===== src/rtl/cm82_vector_sequencer.sv =====
// Purpose: buffers 5-bit operand vectors in a FIFO, drives the head into an external
//          CM82 combinational stage and captures {f,g,h} into a result register.
// Latency: vector accepted at edge k is presented with out_valid=1 after edge k+1.
//          Backpressure: in_ready = !full; result register holds while out_valid && !out_ready.
// Ports:
//   clk, rst             clock and synchronous active-high reset
//   in_valid/in_ready    upstream handshake, in_vec = {a,b,c,d,e}
//   cm_a..cm_e           FIFO head driven to the CM82 stage (0 when FIFO empty)
//   cm_f, cm_g, cm_h     CM82 stage results, captured on issue
//   out_valid/out_ready  downstream handshake, out_res = {f,g,h}, out_vec = source operands
//   vec_count            number of results delivered (wraps)
//   busy                 FIFO non-empty or result pending
module cm82_vector_sequencer #(
   parameter int DEPTH = 4,
   parameter int CNT_W = 16
) (
   input  logic             clk,
   input  logic             rst,
   input  logic             in_valid,
   output logic             in_ready,
   input  logic [4:0]       in_vec,
   output logic             cm_a,
   output logic             cm_b,
   output logic             cm_c,
   output logic             cm_d,
   output logic             cm_e,
   input  logic             cm_f,
   input  logic             cm_g,
   input  logic             cm_h,
   output logic             out_valid,
   input  logic             out_ready,
   output logic [2:0]       out_res,
   output logic [4:0]       out_vec,
   output logic [CNT_W-1:0] vec_count,
   output logic             busy
);

   localparam int AW = $clog2(DEPTH);
   localparam logic [AW:0]       PTR_ONE = {{AW{1'b0}}, 1'b1};
   localparam logic [CNT_W-1:0]  CNT_ONE = {{(CNT_W-1){1'b0}}, 1'b1};

   logic [4:0]       mem_q [DEPTH];
   logic [AW:0]      wr_ptr_q, wr_ptr_d;
   logic [AW:0]      rd_ptr_q, rd_ptr_d;
   logic             out_valid_q, out_valid_d;
   logic [2:0]       out_res_q, out_res_d;
   logic [4:0]       out_vec_q, out_vec_d;
   logic [CNT_W-1:0] vec_count_q, vec_count_d;

   logic             empty, full, push, pop, deliver;
   logic [4:0]       head;

   // Extra pointer MSB separates full (MSBs differ) from empty (pointers equal).
   assign empty = (wr_ptr_q == rd_ptr_q);
   assign full  = (wr_ptr_q[AW] != rd_ptr_q[AW]) &&
                  (wr_ptr_q[AW-1:0] == rd_ptr_q[AW-1:0]);

   assign in_ready = !full;
   assign push     = in_valid && in_ready;
   // Pop depends only on registered occupancy, so a vector pushed into an
   // empty FIFO is never issued on the same edge.
   assign pop      = !empty && (!out_valid_q || out_ready);
   assign deliver  = out_valid_q && out_ready;

   assign head = mem_q[rd_ptr_q[AW-1:0]];
   assign {cm_a, cm_b, cm_c, cm_d, cm_e} = empty ? 5'b0 : head;

   always_comb begin
      wr_ptr_d    = wr_ptr_q;
      rd_ptr_d    = rd_ptr_q;
      out_valid_d = out_valid_q;
      out_res_d   = out_res_q;
      out_vec_d   = out_vec_q;
      vec_count_d = vec_count_q;

      if (push) begin
         wr_ptr_d = wr_ptr_q + PTR_ONE;
      end

      // A pop on the delivery edge overwrites the old result, keeping out_valid high.
      if (pop) begin
         rd_ptr_d    = rd_ptr_q + PTR_ONE;
         out_valid_d = 1'b1;
         out_res_d   = {cm_f, cm_g, cm_h};
         out_vec_d   = head;
      end else if (deliver) begin
         out_valid_d = 1'b0;
      end

      if (deliver) begin
         vec_count_d = vec_count_q + CNT_ONE;
      end
   end

   always_ff @(posedge clk) begin
      if (rst) begin
         wr_ptr_q    <= '0;
         rd_ptr_q    <= '0;
         out_valid_q <= 1'b0;
         out_res_q   <= '0;
         out_vec_q   <= '0;
         vec_count_q <= '0;
      end else begin
         wr_ptr_q    <= wr_ptr_d;
         rd_ptr_q    <= rd_ptr_d;
         out_valid_q <= out_valid_d;
         out_res_q   <= out_res_d;
         out_vec_q   <= out_vec_d;
         vec_count_q <= vec_count_d;
      end
   end

   // Storage needs no reset: entries are only read between the pointers.
   always_ff @(posedge clk) begin
      if (!rst && push) begin
         mem_q[wr_ptr_q[AW-1:0]] <= in_vec;
      end
   end

   assign out_valid = out_valid_q;
   assign out_res   = out_res_q;
   assign out_vec   = out_vec_q;
   assign vec_count = vec_count_q;
   assign busy      = !empty || out_valid_q;

endmodule


===== config.mk =====
export PLATFORM = asap7
export DESIGN_NAME = cm82_vector_sequencer
export DESIGN_NICKNAME = d
export VERILOG_FILES = /design/src/rtl/cm82_vector_sequencer.sv
export SDC_FILE = /design/constraint.sdc
export NUM_CORES = 1
export LEC_CHECK = 0
export BUFFER_PORTS_ARGS = -buffer_cell BUFx2_ASAP7_75t_R
export CORE_MARGIN = 1
export CORE_UTILIZATION = 57
export CORNER = BC
export CTS_BUF_LIST = BUFx16f_ASAP7_75t_R
export DETAILED_ROUTE_END_ITERATION = 6
export GPL_TIMING_DRIVEN = 0
export PLACE_DENSITY = 0.81
export SLEW_MARGIN = 20
export SYNTH_ARGS = -nofsm -noshare
export SYNTH_HDL_FRONTEND = slang
export SYNTH_SLANG_ARGS = --single-unit

===== constraint.sdc =====
# times in ps, capacitances in fF
create_clock -name clk -period 235 [get_ports clk]
set_input_delay 47 -clock clk [delete_from_list [all_inputs] [get_ports clk]]
set_output_delay 47 -clock clk [all_outputs]
set_load 0.5 [all_outputs]

==> results of run 1 <==
stage by stage:
step / instances / hold WS, ps
global route: 412 / 33.09
global placement: 404 / 41.16
CTS: 412 / 33.07
floorplan: 303 / 39.24
finish: 412 / 33.30
detailed placement: 404 / 41.39
cell type report:
cell class              count  area, µm²  area share
plain buffers              12      1.050     0.02333
clock buffers               6      1.925     0.04277
clock inverters             2     0.1312    0.002916
inverters                  55      2.406     0.05347
multi-input cells         183      19.17      0.4261
flip-flops and latches     53      15.48      0.3441
well taps                  58      1.691     0.03759
repair buffers             43      3.135     0.06967
sequential cells by signal, summed over array words and instances, names as in the netlist, named ones only:
signal     count
mem_q         20
vec_count     16
out_vec        5
out_res        3
rd_ptr_q       3
wr_ptr_q       3
out_valid      1
cells in the final DEF (no fill, tap or decap):
master and instances:
XNOR2x1 3, BUFx16f 6, AOI21x1 1, AO32x1 1
AND3x1 20, OR5x1 2, OR2x2 4, OR3x2 1
OR4x1 8, BUFx3 1, NAND2x1 18, INVx3 1
AND5x1 1, OR5x2 1, NOR3x1 2, OAI21x1 9
OR3x1 21, NOR2x1 9, DFFHQNx2 2, AO31x2 5
AND2x2 11, XNOR2x2 4, OA31x2 2, INVx1 55
BUFx2 51, BUFx4f 2, AND3x2 4, DFFHQNx1 51
INVx2 1, BUFx6f 1, OA21x2 12, XOR2x2 3
AO21x1 26, OA211x2 15
per-layer routing:
metal,GRT usage,wire [µm],share of wire
M2,0.1961,265,0.40
M3,0.1567,310,0.47
M4,0.02740,68,0.10
M5,0.02351,19,0.029
M6,0,0,0
M7,0,0,0
cell families (layout without fill, tap and decap cells):
kind of cell,Yosys count,count (layout),share of synthesized area
AOI/OAI and AO/OA,71,71,0.2137
and+or+nand+nor,102,102,0.2463
buffers and inverters,67,118,0.09077
DFF,53,53,0.4060
xor gates and xnor gates,10,10,0.04328
synthesized netlist by cell type, drive strengths merged:
library cell	number
AND2	11
AO21	26
INV	55
NOR2	9
OAI21	9
NAND2	18
AOI21	1
AO31	5
OA21	12
BUF	12
XOR2	3
OR5	3
NOR3	2
OA211	15
AND5	1
AND3	24
OR3	22
OR4	8
DFFHQN	53
XNOR2	7
OR2	4
AO32	1
OA31	2
critical path: cells and delay by family (launching register included):
family	cells	cell delay, ps
flops	1	38
compound gates	2	44
simple gates	2	24
buf+inv	2	43
worst max-delay path by stage:
stage,start,to,slack (ps),cells after the start
detailed placement,rd_ptr_q[2]$_SDFFE_PP0P_,cm_a,38,4
CTS,rd_ptr_q[2]$_SDFFE_PP0P_,cm_a,2,4
finish,flip-flop,cm_a,7,6
floorplan,vec_count[2]$_SDFFE_PP0P_,vec_count[12]$_SDFFE_PP0P_,60,5
global route,flip-flop,cm_a,1,6
global placement,wr_ptr_q[1]$_SDFFE_PP0P_,cm_d,38,4
repair_timing:
item / 4_1_cts / 5_1_grt
gates resized for setup: 0 / 3
endpoints found under the setup margin: 0 / 6
hold endpoints to repair: 0 / 0
where the power goes:
part | internal (W) | switching [W] | total [W]
clock | 0.000236 | 0.000134 | 0.000369
combinational | 0.000242 | 0.000203 | 0.000445
sequential | 0.000484 | 0.0000590 | 0.000543
==> results.cfg, run 1 <==
[status]
outcome = finished, final reports clean

[worst_setup_path]
cp_cell_sequence = BUFx2 > NAND2x1 > OA211x2 > AO21x1 > AND2x2 > BUFx2
slowest_delay_ps = 38
reg2reg_to = vec_count[11]$_SDFFE_PP0P_
rr_startpoint = vec_count[1]$_SDFFE_PP0P_
crit_top_cell = BUFx2
worstPathRequired_ps = 188
r2r_setup_slack_ps = 54
cp_max_fo = 10
crit_type = flip-flop to output port
slowest_stage = DFFHQNx1
crit_path_end_kind = output port
startpoint_type = flip-flop
r2r_cells = 5
critical_path_arrival_ps = 181

[drt]
dr.pass1.iters = 3
antenna_left = 0
viasPerCell = 6.675
drc = 0
wirelength_um = 664
drtIter0Drc = 70
vias = 2750
post_drt_wl_per_cell_um = 1.612

[cts]
cts_buffers = 5
clockBufferDepth = 2
cts_tree = done
cts_setup_buffers = 0
h-tree-depth = 2
clk_pin_slew_ps = 10
cts_sinks = 53
root_buffer = BUFx16f
clk_latency_ps = 32
cts_hold_buf = 0

[floorplan]
die_w_um = 10.17
fp-row-count = 29
num_io_pins = 44
die_h_um = 10.17
start_util = 0.6002
die_area_um2 = 103.5
core_um2 = 63.42

[global_route]
grt_pass1_wl_mm = 1.100
grt_pass1_vias = 2497
grt_usage = 0.08259
grt_overflow = 0
grt_max_degree = 17

[place]
port-buffer-count = 43
dp_worst_setup_slack_ps = 37.85
dp_hpwl_um = 507.8
gp_congestion = 0.5169
post_dp_cell_area_um2 = 42.89

[power]
p_leak_nw = 27.84
total_power_w = 0.001357
power_density_nw_per_um2 = 30160
peakVddDrop_mv = 7.851

[timing]
tightestPinTransition_ps = 43.57
max_freq_mhz = 4383
fin_skew_ps = 2.352
tns_ps = 0
fin_crit_sh = 0.9709
hold_violations = 0
timing.final.ws_setup_ps = 6.839
post-route-min-period_ps = 228.2
rsz0062_at_grt = false
setup_viol = 0
slew_headroom = 0.8639
finalMaxSlewViolations = 0

[synthesis]
yosys.area.top_type = DFFHQNx1
synth-seq-cells = 53
synth_fp_nets = 315
synth_area_leaders = DFFHQNx1, INVx1, AO21x1
yosysWarnings = 1
ys_types = 29
avgSynthCellArea_um2 = 0.1256
syn_area_um2 = 38.07
ys_seq_area_frac = 0.4060
syn_inst = 303
synth.top_cell.area_share = 0.4060

[finish]
syn_to_final_growth_pct = 18.19
drive_gt1_frac = 0.3588
num_antenna_cells = 0
postLayoutCoreUtil = 0.7094
final_area_um2 = 44.99
fin_nets = 365
fillCellCount = 327

[worst_hold_path]
hold_depth = 2
hold_path.startpoint = in_vec[0]
worstHoldPathType = input port to flip-flop
whs_endpoint = mem_q[1][0]$_DFFE_PP_

[job]
cap_violations = 0
(Power assumes the default switching activity.)
==> run 2: changes to the inputs <==
--- a/config.mk
+++ b/config.mk
@@ -7,12 +7,12 @@
 export LEC_CHECK = 0
 export BUFFER_PORTS_ARGS = -buffer_cell BUFx2_ASAP7_75t_R
 export CORE_MARGIN = 1
-export CORE_UTILIZATION = 57
+export CORE_UTILIZATION = 45
 export CORNER = BC
 export CTS_BUF_LIST = BUFx16f_ASAP7_75t_R
 export DETAILED_ROUTE_END_ITERATION = 6
 export GPL_TIMING_DRIVEN = 0
-export PLACE_DENSITY = 0.81
+export PLACE_DENSITY = 0.67
 export SLEW_MARGIN = 20
 export SYNTH_ARGS = -nofsm -noshare
 export SYNTH_HDL_FRONTEND = slang
==> run 2 against run 1 <==
  * Critical path depth is 2 lower
  * Sequential power hardly changed
  * Global-route usage is 1.3 points lower
  * Sequential share of layout area hardly changed
  * Fmax is 0.73% higher
  * Non-clock buffer count stayed put
  * Via count is 1.2% lower
  * Highest routed layer unchanged
==> results.cfg, run 2 (synthesis gave the netlist of run 1 again) <==
[status]
outcome = finished, final reports clean

[place]
gp_congestion = 0.5468
post_dp_cell_area_um2 = 43.13
port-buffer-count = 43
dp_worst_setup_slack_ps = 37.27
dp_hpwl_um = 537.6

[cts]
h-tree-depth = 2
clk_pin_slew_ps = 10
cts_hold_buf = 0
root_buffer = BUFx16f
cts_buffers = 5
cts_tree = done
cts_sinks = 53
clk_latency_ps = 33
clockBufferDepth = 2
cts_setup_buffers = 0

[global_route]
grt_overflow = 0
grt_max_degree = 17
grt_usage = 0.06990
grt_pass1_wl_mm = 1.154
grt_pass1_vias = 2545

[worst_setup_path]
worstPathRequired_ps = 188
cp_max_fo = 7
crit_type = flip-flop to output port
critical_path_arrival_ps = 180
crit_path_end_kind = output port
startpoint_type = flip-flop

[drt]
wl_m2_um = 304
dr.max_layer_used = M5
dr.pass1.iters = 3
wl_m4_um = 62
routed-wl-m3_um = 316
post_drt_wl_per_cell_um = 1.671
antenna_left = 0
viasPerCell = 6.469
drc = 0
vias = 2717
wirelength_um = 702
drtIter0Drc = 70

[finish]
seqCellArea_um2 = 15.47
syn_to_final_growth_pct = 18.19
mostFrequentLayoutCell = INVx1
drive_gt1_frac = 0.3531
final_area_um2 = 44.99
final_cell_mix = INVx1, DFFHQNx1, BUFx2, AO21x1, OR3x1
fin_nets = 365
largest_reg_flops = 20
fillCellCount = 454
num_antenna_cells = 0
multi_input_area_um2 = 19.17

[timing]
tns_ps = 0
rsz0062_at_grt = false
post-route-min-period_ps = 226.5
slew_headroom = 0.8608
fin_skew_ps = 2.972
timing.final.ws_setup_ps = 8.484
finalMaxSlewViolations = 0
setup_viol = 0
fin_crit_sh = 0.9639
max_freq_mhz = 4415
tightestPinTransition_ps = 44.56
hold_violations = 0

[floorplan]
die_w_um = 11.20
die_h_um = 11.20
die_area_um2 = 125.4
core_um2 = 81.31
start_util = 0.4682
num_io_pins = 44
fp-row-count = 33

[power]
total_power_w = 0.001324
power_density_nw_per_um2 = 29440
p_leak_nw = 27.58
peakVddDrop_mv = 8.742

[job]
cap_violations = 0

[worst_hold_path]
worstHoldPathType = input port to flip-flop
-- run 2: final cells by class --
| type | instances | area share |
|---|---|---|
| inverter | 55 | 0.05347 |
| clock buffer | 5 | 0.03564 |
| buffer | 12 | 0.02366 |
| timing repair buffer | 43 | 0.06967 |
| clock inverter | 3 | 0.004861 |
| tap | 66 | 0.04277 |
| sequential | 53 | 0.3438 |
| multi-input combinational | 183 | 0.4261 |
-- run 2: path summary, 6_finish.rpt --
path	startpoint	depth (start not counted)	slack, ps	to
worst max register to register	rd_ptr_q[2]$_SDFFE_PP0P_	5	53	flip-flop
worst max-delay path	rd_ptr_q[2]$_SDFFE_PP0P_	4	8	cm_b
worst min-delay path	rst	4	34	rd_ptr_q[2]$_SDFFE_PP0P_
worst min register to register	vec_count[12]$_SDFFE_PP0P_	1	43	vec_count[12]$_SDFFE_PP0P_
-- run 2: critical path: stages, from the launching register on --
cell and delay, ps:
DFFHQNx1 49, XOR2x2 31, OR3x2 33, AND2x2 19, BUFx2 12
-- run 2: where the power goes --
group / internal (W) / switching [W]
Combinational: 0.000243 / 0.000203
Clock: 0.000201 / 0.000135
Sequential: 0.000484 / 0.0000595
-- run 2: timing repair --
item	CTS	global route
resized for setup	0	3
endpoints found under the hold margin	0	0
setup endpoints to repair	0	6
-- run 2: per-stage QoR --
stage	std cells	utilization	hold WS (ps)
2_1_floorplan	303	-	39.24
3_3_place_gp	412	0.5304	41.30
3_5_place_dp	412	0.5304	43.01
4_1_cts	420	0.5528	33.82
5_1_grt	420	0.5533	33.77
6_report	420	0.5533	33.81
-- run 2: layer usage --
| metal | vias to the layer above | track usage |
|---|---|---|
| M3 | 134 | 0.1304 |
| M7 | - | 0 |
| M6 | 0 | 0 |
| M4 | 23 | 0.02273 |
| M1 | 1108 | - |
| M2 | 1452 | 0.1713 |
| M5 | 0 | 0.01686 |
==> run 3: changes to the inputs <==
==> constraint.sdc (replaced) <==
# times in ps, capacitances in fF
create_clock -name clk -period 210 [get_ports clk]
set_input_delay 42 -clock clk [delete_from_list [all_inputs] [get_ports clk]]
set_output_delay 42 -clock clk [all_outputs]
set_load 0.5 [all_outputs]
==> run 3 against run 2 <==
  * Final area up 2.8%
  * Clock skew up 0.32 ps
  * Via count up 2.1%
  * Routed wire length up 2.7%
  * First-iteration DRC count up 10%
  * Count of clock-buffer cells in the layout unchanged
  * Global-route usage up 0.20 points
  * Sequential share of layout area down 0.90 points
  * Non-clock buffer count up 12
  * The flow now finishes with violations (setup timing)
  * Die area unchanged
  * Critical path depth up 2
  * Largest power group unchanged
==> results.cfg, run 3 (synthesis gave the netlist of run 1 again) <==
[status]
outcome = complete, but fails checks
violations = setup timing

[timing]
hold_violations = 0
rsz0062_at_grt = true
tightestPinTransition_ps = 44.45
post-route-min-period_ps = 215.0
max_freq_mhz = 4651
slew_headroom = 0.8611
timing.final.ws_setup_ps = -5.029
finalMaxSlewViolations = 0
whs_ps = 28.72
fin_skew_ps = 3.294
tns_ps = -17.18
fin_crit_sh = 1.024
setup_viol = 6

[drt]
drtIter0Drc = 77
post_drt_wl_per_cell_um = 1.669
drc = 0
viasPerCell = 6.421
vias = 2774
dr.pass1.iters = 3
wirelength_um = 721
antenna_left = 0

[finish]
num_antenna_cells = 0
final_cell_mix = INVx1, DFFHQNx1, BUFx2, AO21x1, OR3x1
syn_to_final_growth_pct = 21.49
drive_gt1_frac = 0.3770
largest_reg_flops = 20
fin_nets = 377
mostFrequentLayoutCell = INVx1
fillCellCount = 454
postLayoutCoreUtil = 0.5688

[floorplan]
core_um2 = 81.31
fp-row-count = 33
die_w_um = 11.20
num_io_pins = 44
die_h_um = 11.20
start_util = 0.4682
die_area_um2 = 125.4

[power]
p_leak_nw = 29.25
power_density_nw_per_um2 = 33280
total_power_w = 0.001539
peakVddDrop_mv = 9.925

[cts]
clk_pin_slew_ps = 10
h-tree-depth = 2
cts_tree = done
root_buffer = BUFx16f
cts_sinks = 53
cts_buffers = 5
clockBufferDepth = 2
cts_hold_buf = 0
clk_latency_ps = 33

[worst_setup_path]
cp_max_fo = 5
r2r_cells = 6
critical_path_arrival_ps = 173
r2r_setup_slack_ps = 23
crit_type = flip-flop to output port
worstPathRequired_ps = 168
crit_path_end_kind = output port
startpoint_type = flip-flop
slowest_stage = DFFHQNx1
rr_startpoint = wr_ptr_q[1]$_SDFFE_PP0P_
reg2reg_to = rd_ptr_q[1]$_SDFFE_PP0P_
cp_cell_sequence = BUFx6f > NAND2x1 > OA211x2 > AO21x1 > AND2x2 > BUFx3
slowest_delay_ps = 45

[global_route]
grt_usage = 0.07190
grt_overflow = 0
grt_pass1_vias = 2603
grt_max_degree = 17
grt_pass1_wl_mm = 1.186

[place]
dp_hpwl_um = 537.6
gp_congestion = 0.5468
port-buffer-count = 43

[worst_hold_path]
hold_depth = 4
whs_endpoint = rd_ptr_q[2]$_SDFFE_PP0P_
worstHoldPathType = input port to flip-flop
hold_path.startpoint = rst

[job]
cap_violations = 0
run 3: changes by cell type in the layout (fill, tap and decap cells not counted):
cell / before / now
BUFx3: 2 / 20
BUFx2: 50 / 43
BUFx6f: 1 / 3
BUFx4f: 2 / 1
DFFHQNx1: 52 / 51
DFFHQNx2: 1 / 2
run 3: power by group:
group          leakage (nW)  switching [W]  internal (W)
clock                  1.78       0.000151      0.000224
combinational          18.9       0.000243      0.000317
sequential             8.54      0.0000613      0.000542
run 3: worst max path at each step:
stage | startpoint | to | slack [ps] | cells past startpoint
floorplan | vec_count[2]$_SDFFE_PP0P_ | vec_count[12]$_SDFFE_PP0P_ | 35 | 5
global placement | wr_ptr_q[1]$_SDFFE_PP0P_ | cm_a | 17 | 4
detailed placement | wr_ptr_q[1]$_SDFFE_PP0P_ | cm_a | 17 | 4
CTS | flip-flop | cm_d | -4 | 6
global route | flip-flop | cm_e | -10 | 6
finish | flip-flop | cm_e | -5 | 6
run 3: final cells by class:
class	instances	area, µm²	share of cell area
Tap cell	66	1.925	0.04161
Sequential cell	53	15.48	0.3348
Timing Repair Buffer	55	4.272	0.09237
Clock buffer	5	1.604	0.03468
Clock inverter	3	0.2187	0.004729
Multi-Input combinational cell	183	19.17	0.4146
Buffer	12	1.166	0.02522
Inverter	55	2.406	0.05202
run 3: worst max-delay path: cells and delay by family (launching register included):
family | cells | cell delay [ps]
and+or+nand+nor | 2 | 21
DFF | 1 | 45
buffers and inverters | 2 | 30
AOI/OAI and AO/OA | 2 | 45
run 3: timing repair:
action | CTS | global route
endpoints found under the hold margin | 0 | 0
pin swaps | 1 | 1
gates resized for setup | 15 | 0
setup endpoints to repair | 6 | 6
setup buffers | 9 | 2
cloned | 1 | 0
run 3: metal layers:
layer | vias up | part of all wire | routed length, µm | track usage
M7 | - | 0 | 0 | 0
M6 | 0 | 0 | 0 | 0
M5 | 0 | 0.025 | 18 | 0.01686
M4 | 24 | 0.085 | 61 | 0.02435
M3 | 137 | 0.45 | 328 | 0.1372
M2 | 1481 | 0.43 | 312 | 0.1722
M1 | 1132 | - | - | -
run 3: stage by stage:
step / cells / area, µm² / setup WS, ps
after floorplan: 303 / 38.07 / 35.12
after global placement: 412 / 43.13 / 16.82
after detailed placement: 412 / 43.13 / 17.27
after CTS: 430 / 46.07 / -3.601
after global routing: 432 / 46.25 / -10.19
final: 432 / 46.25 / -5.029
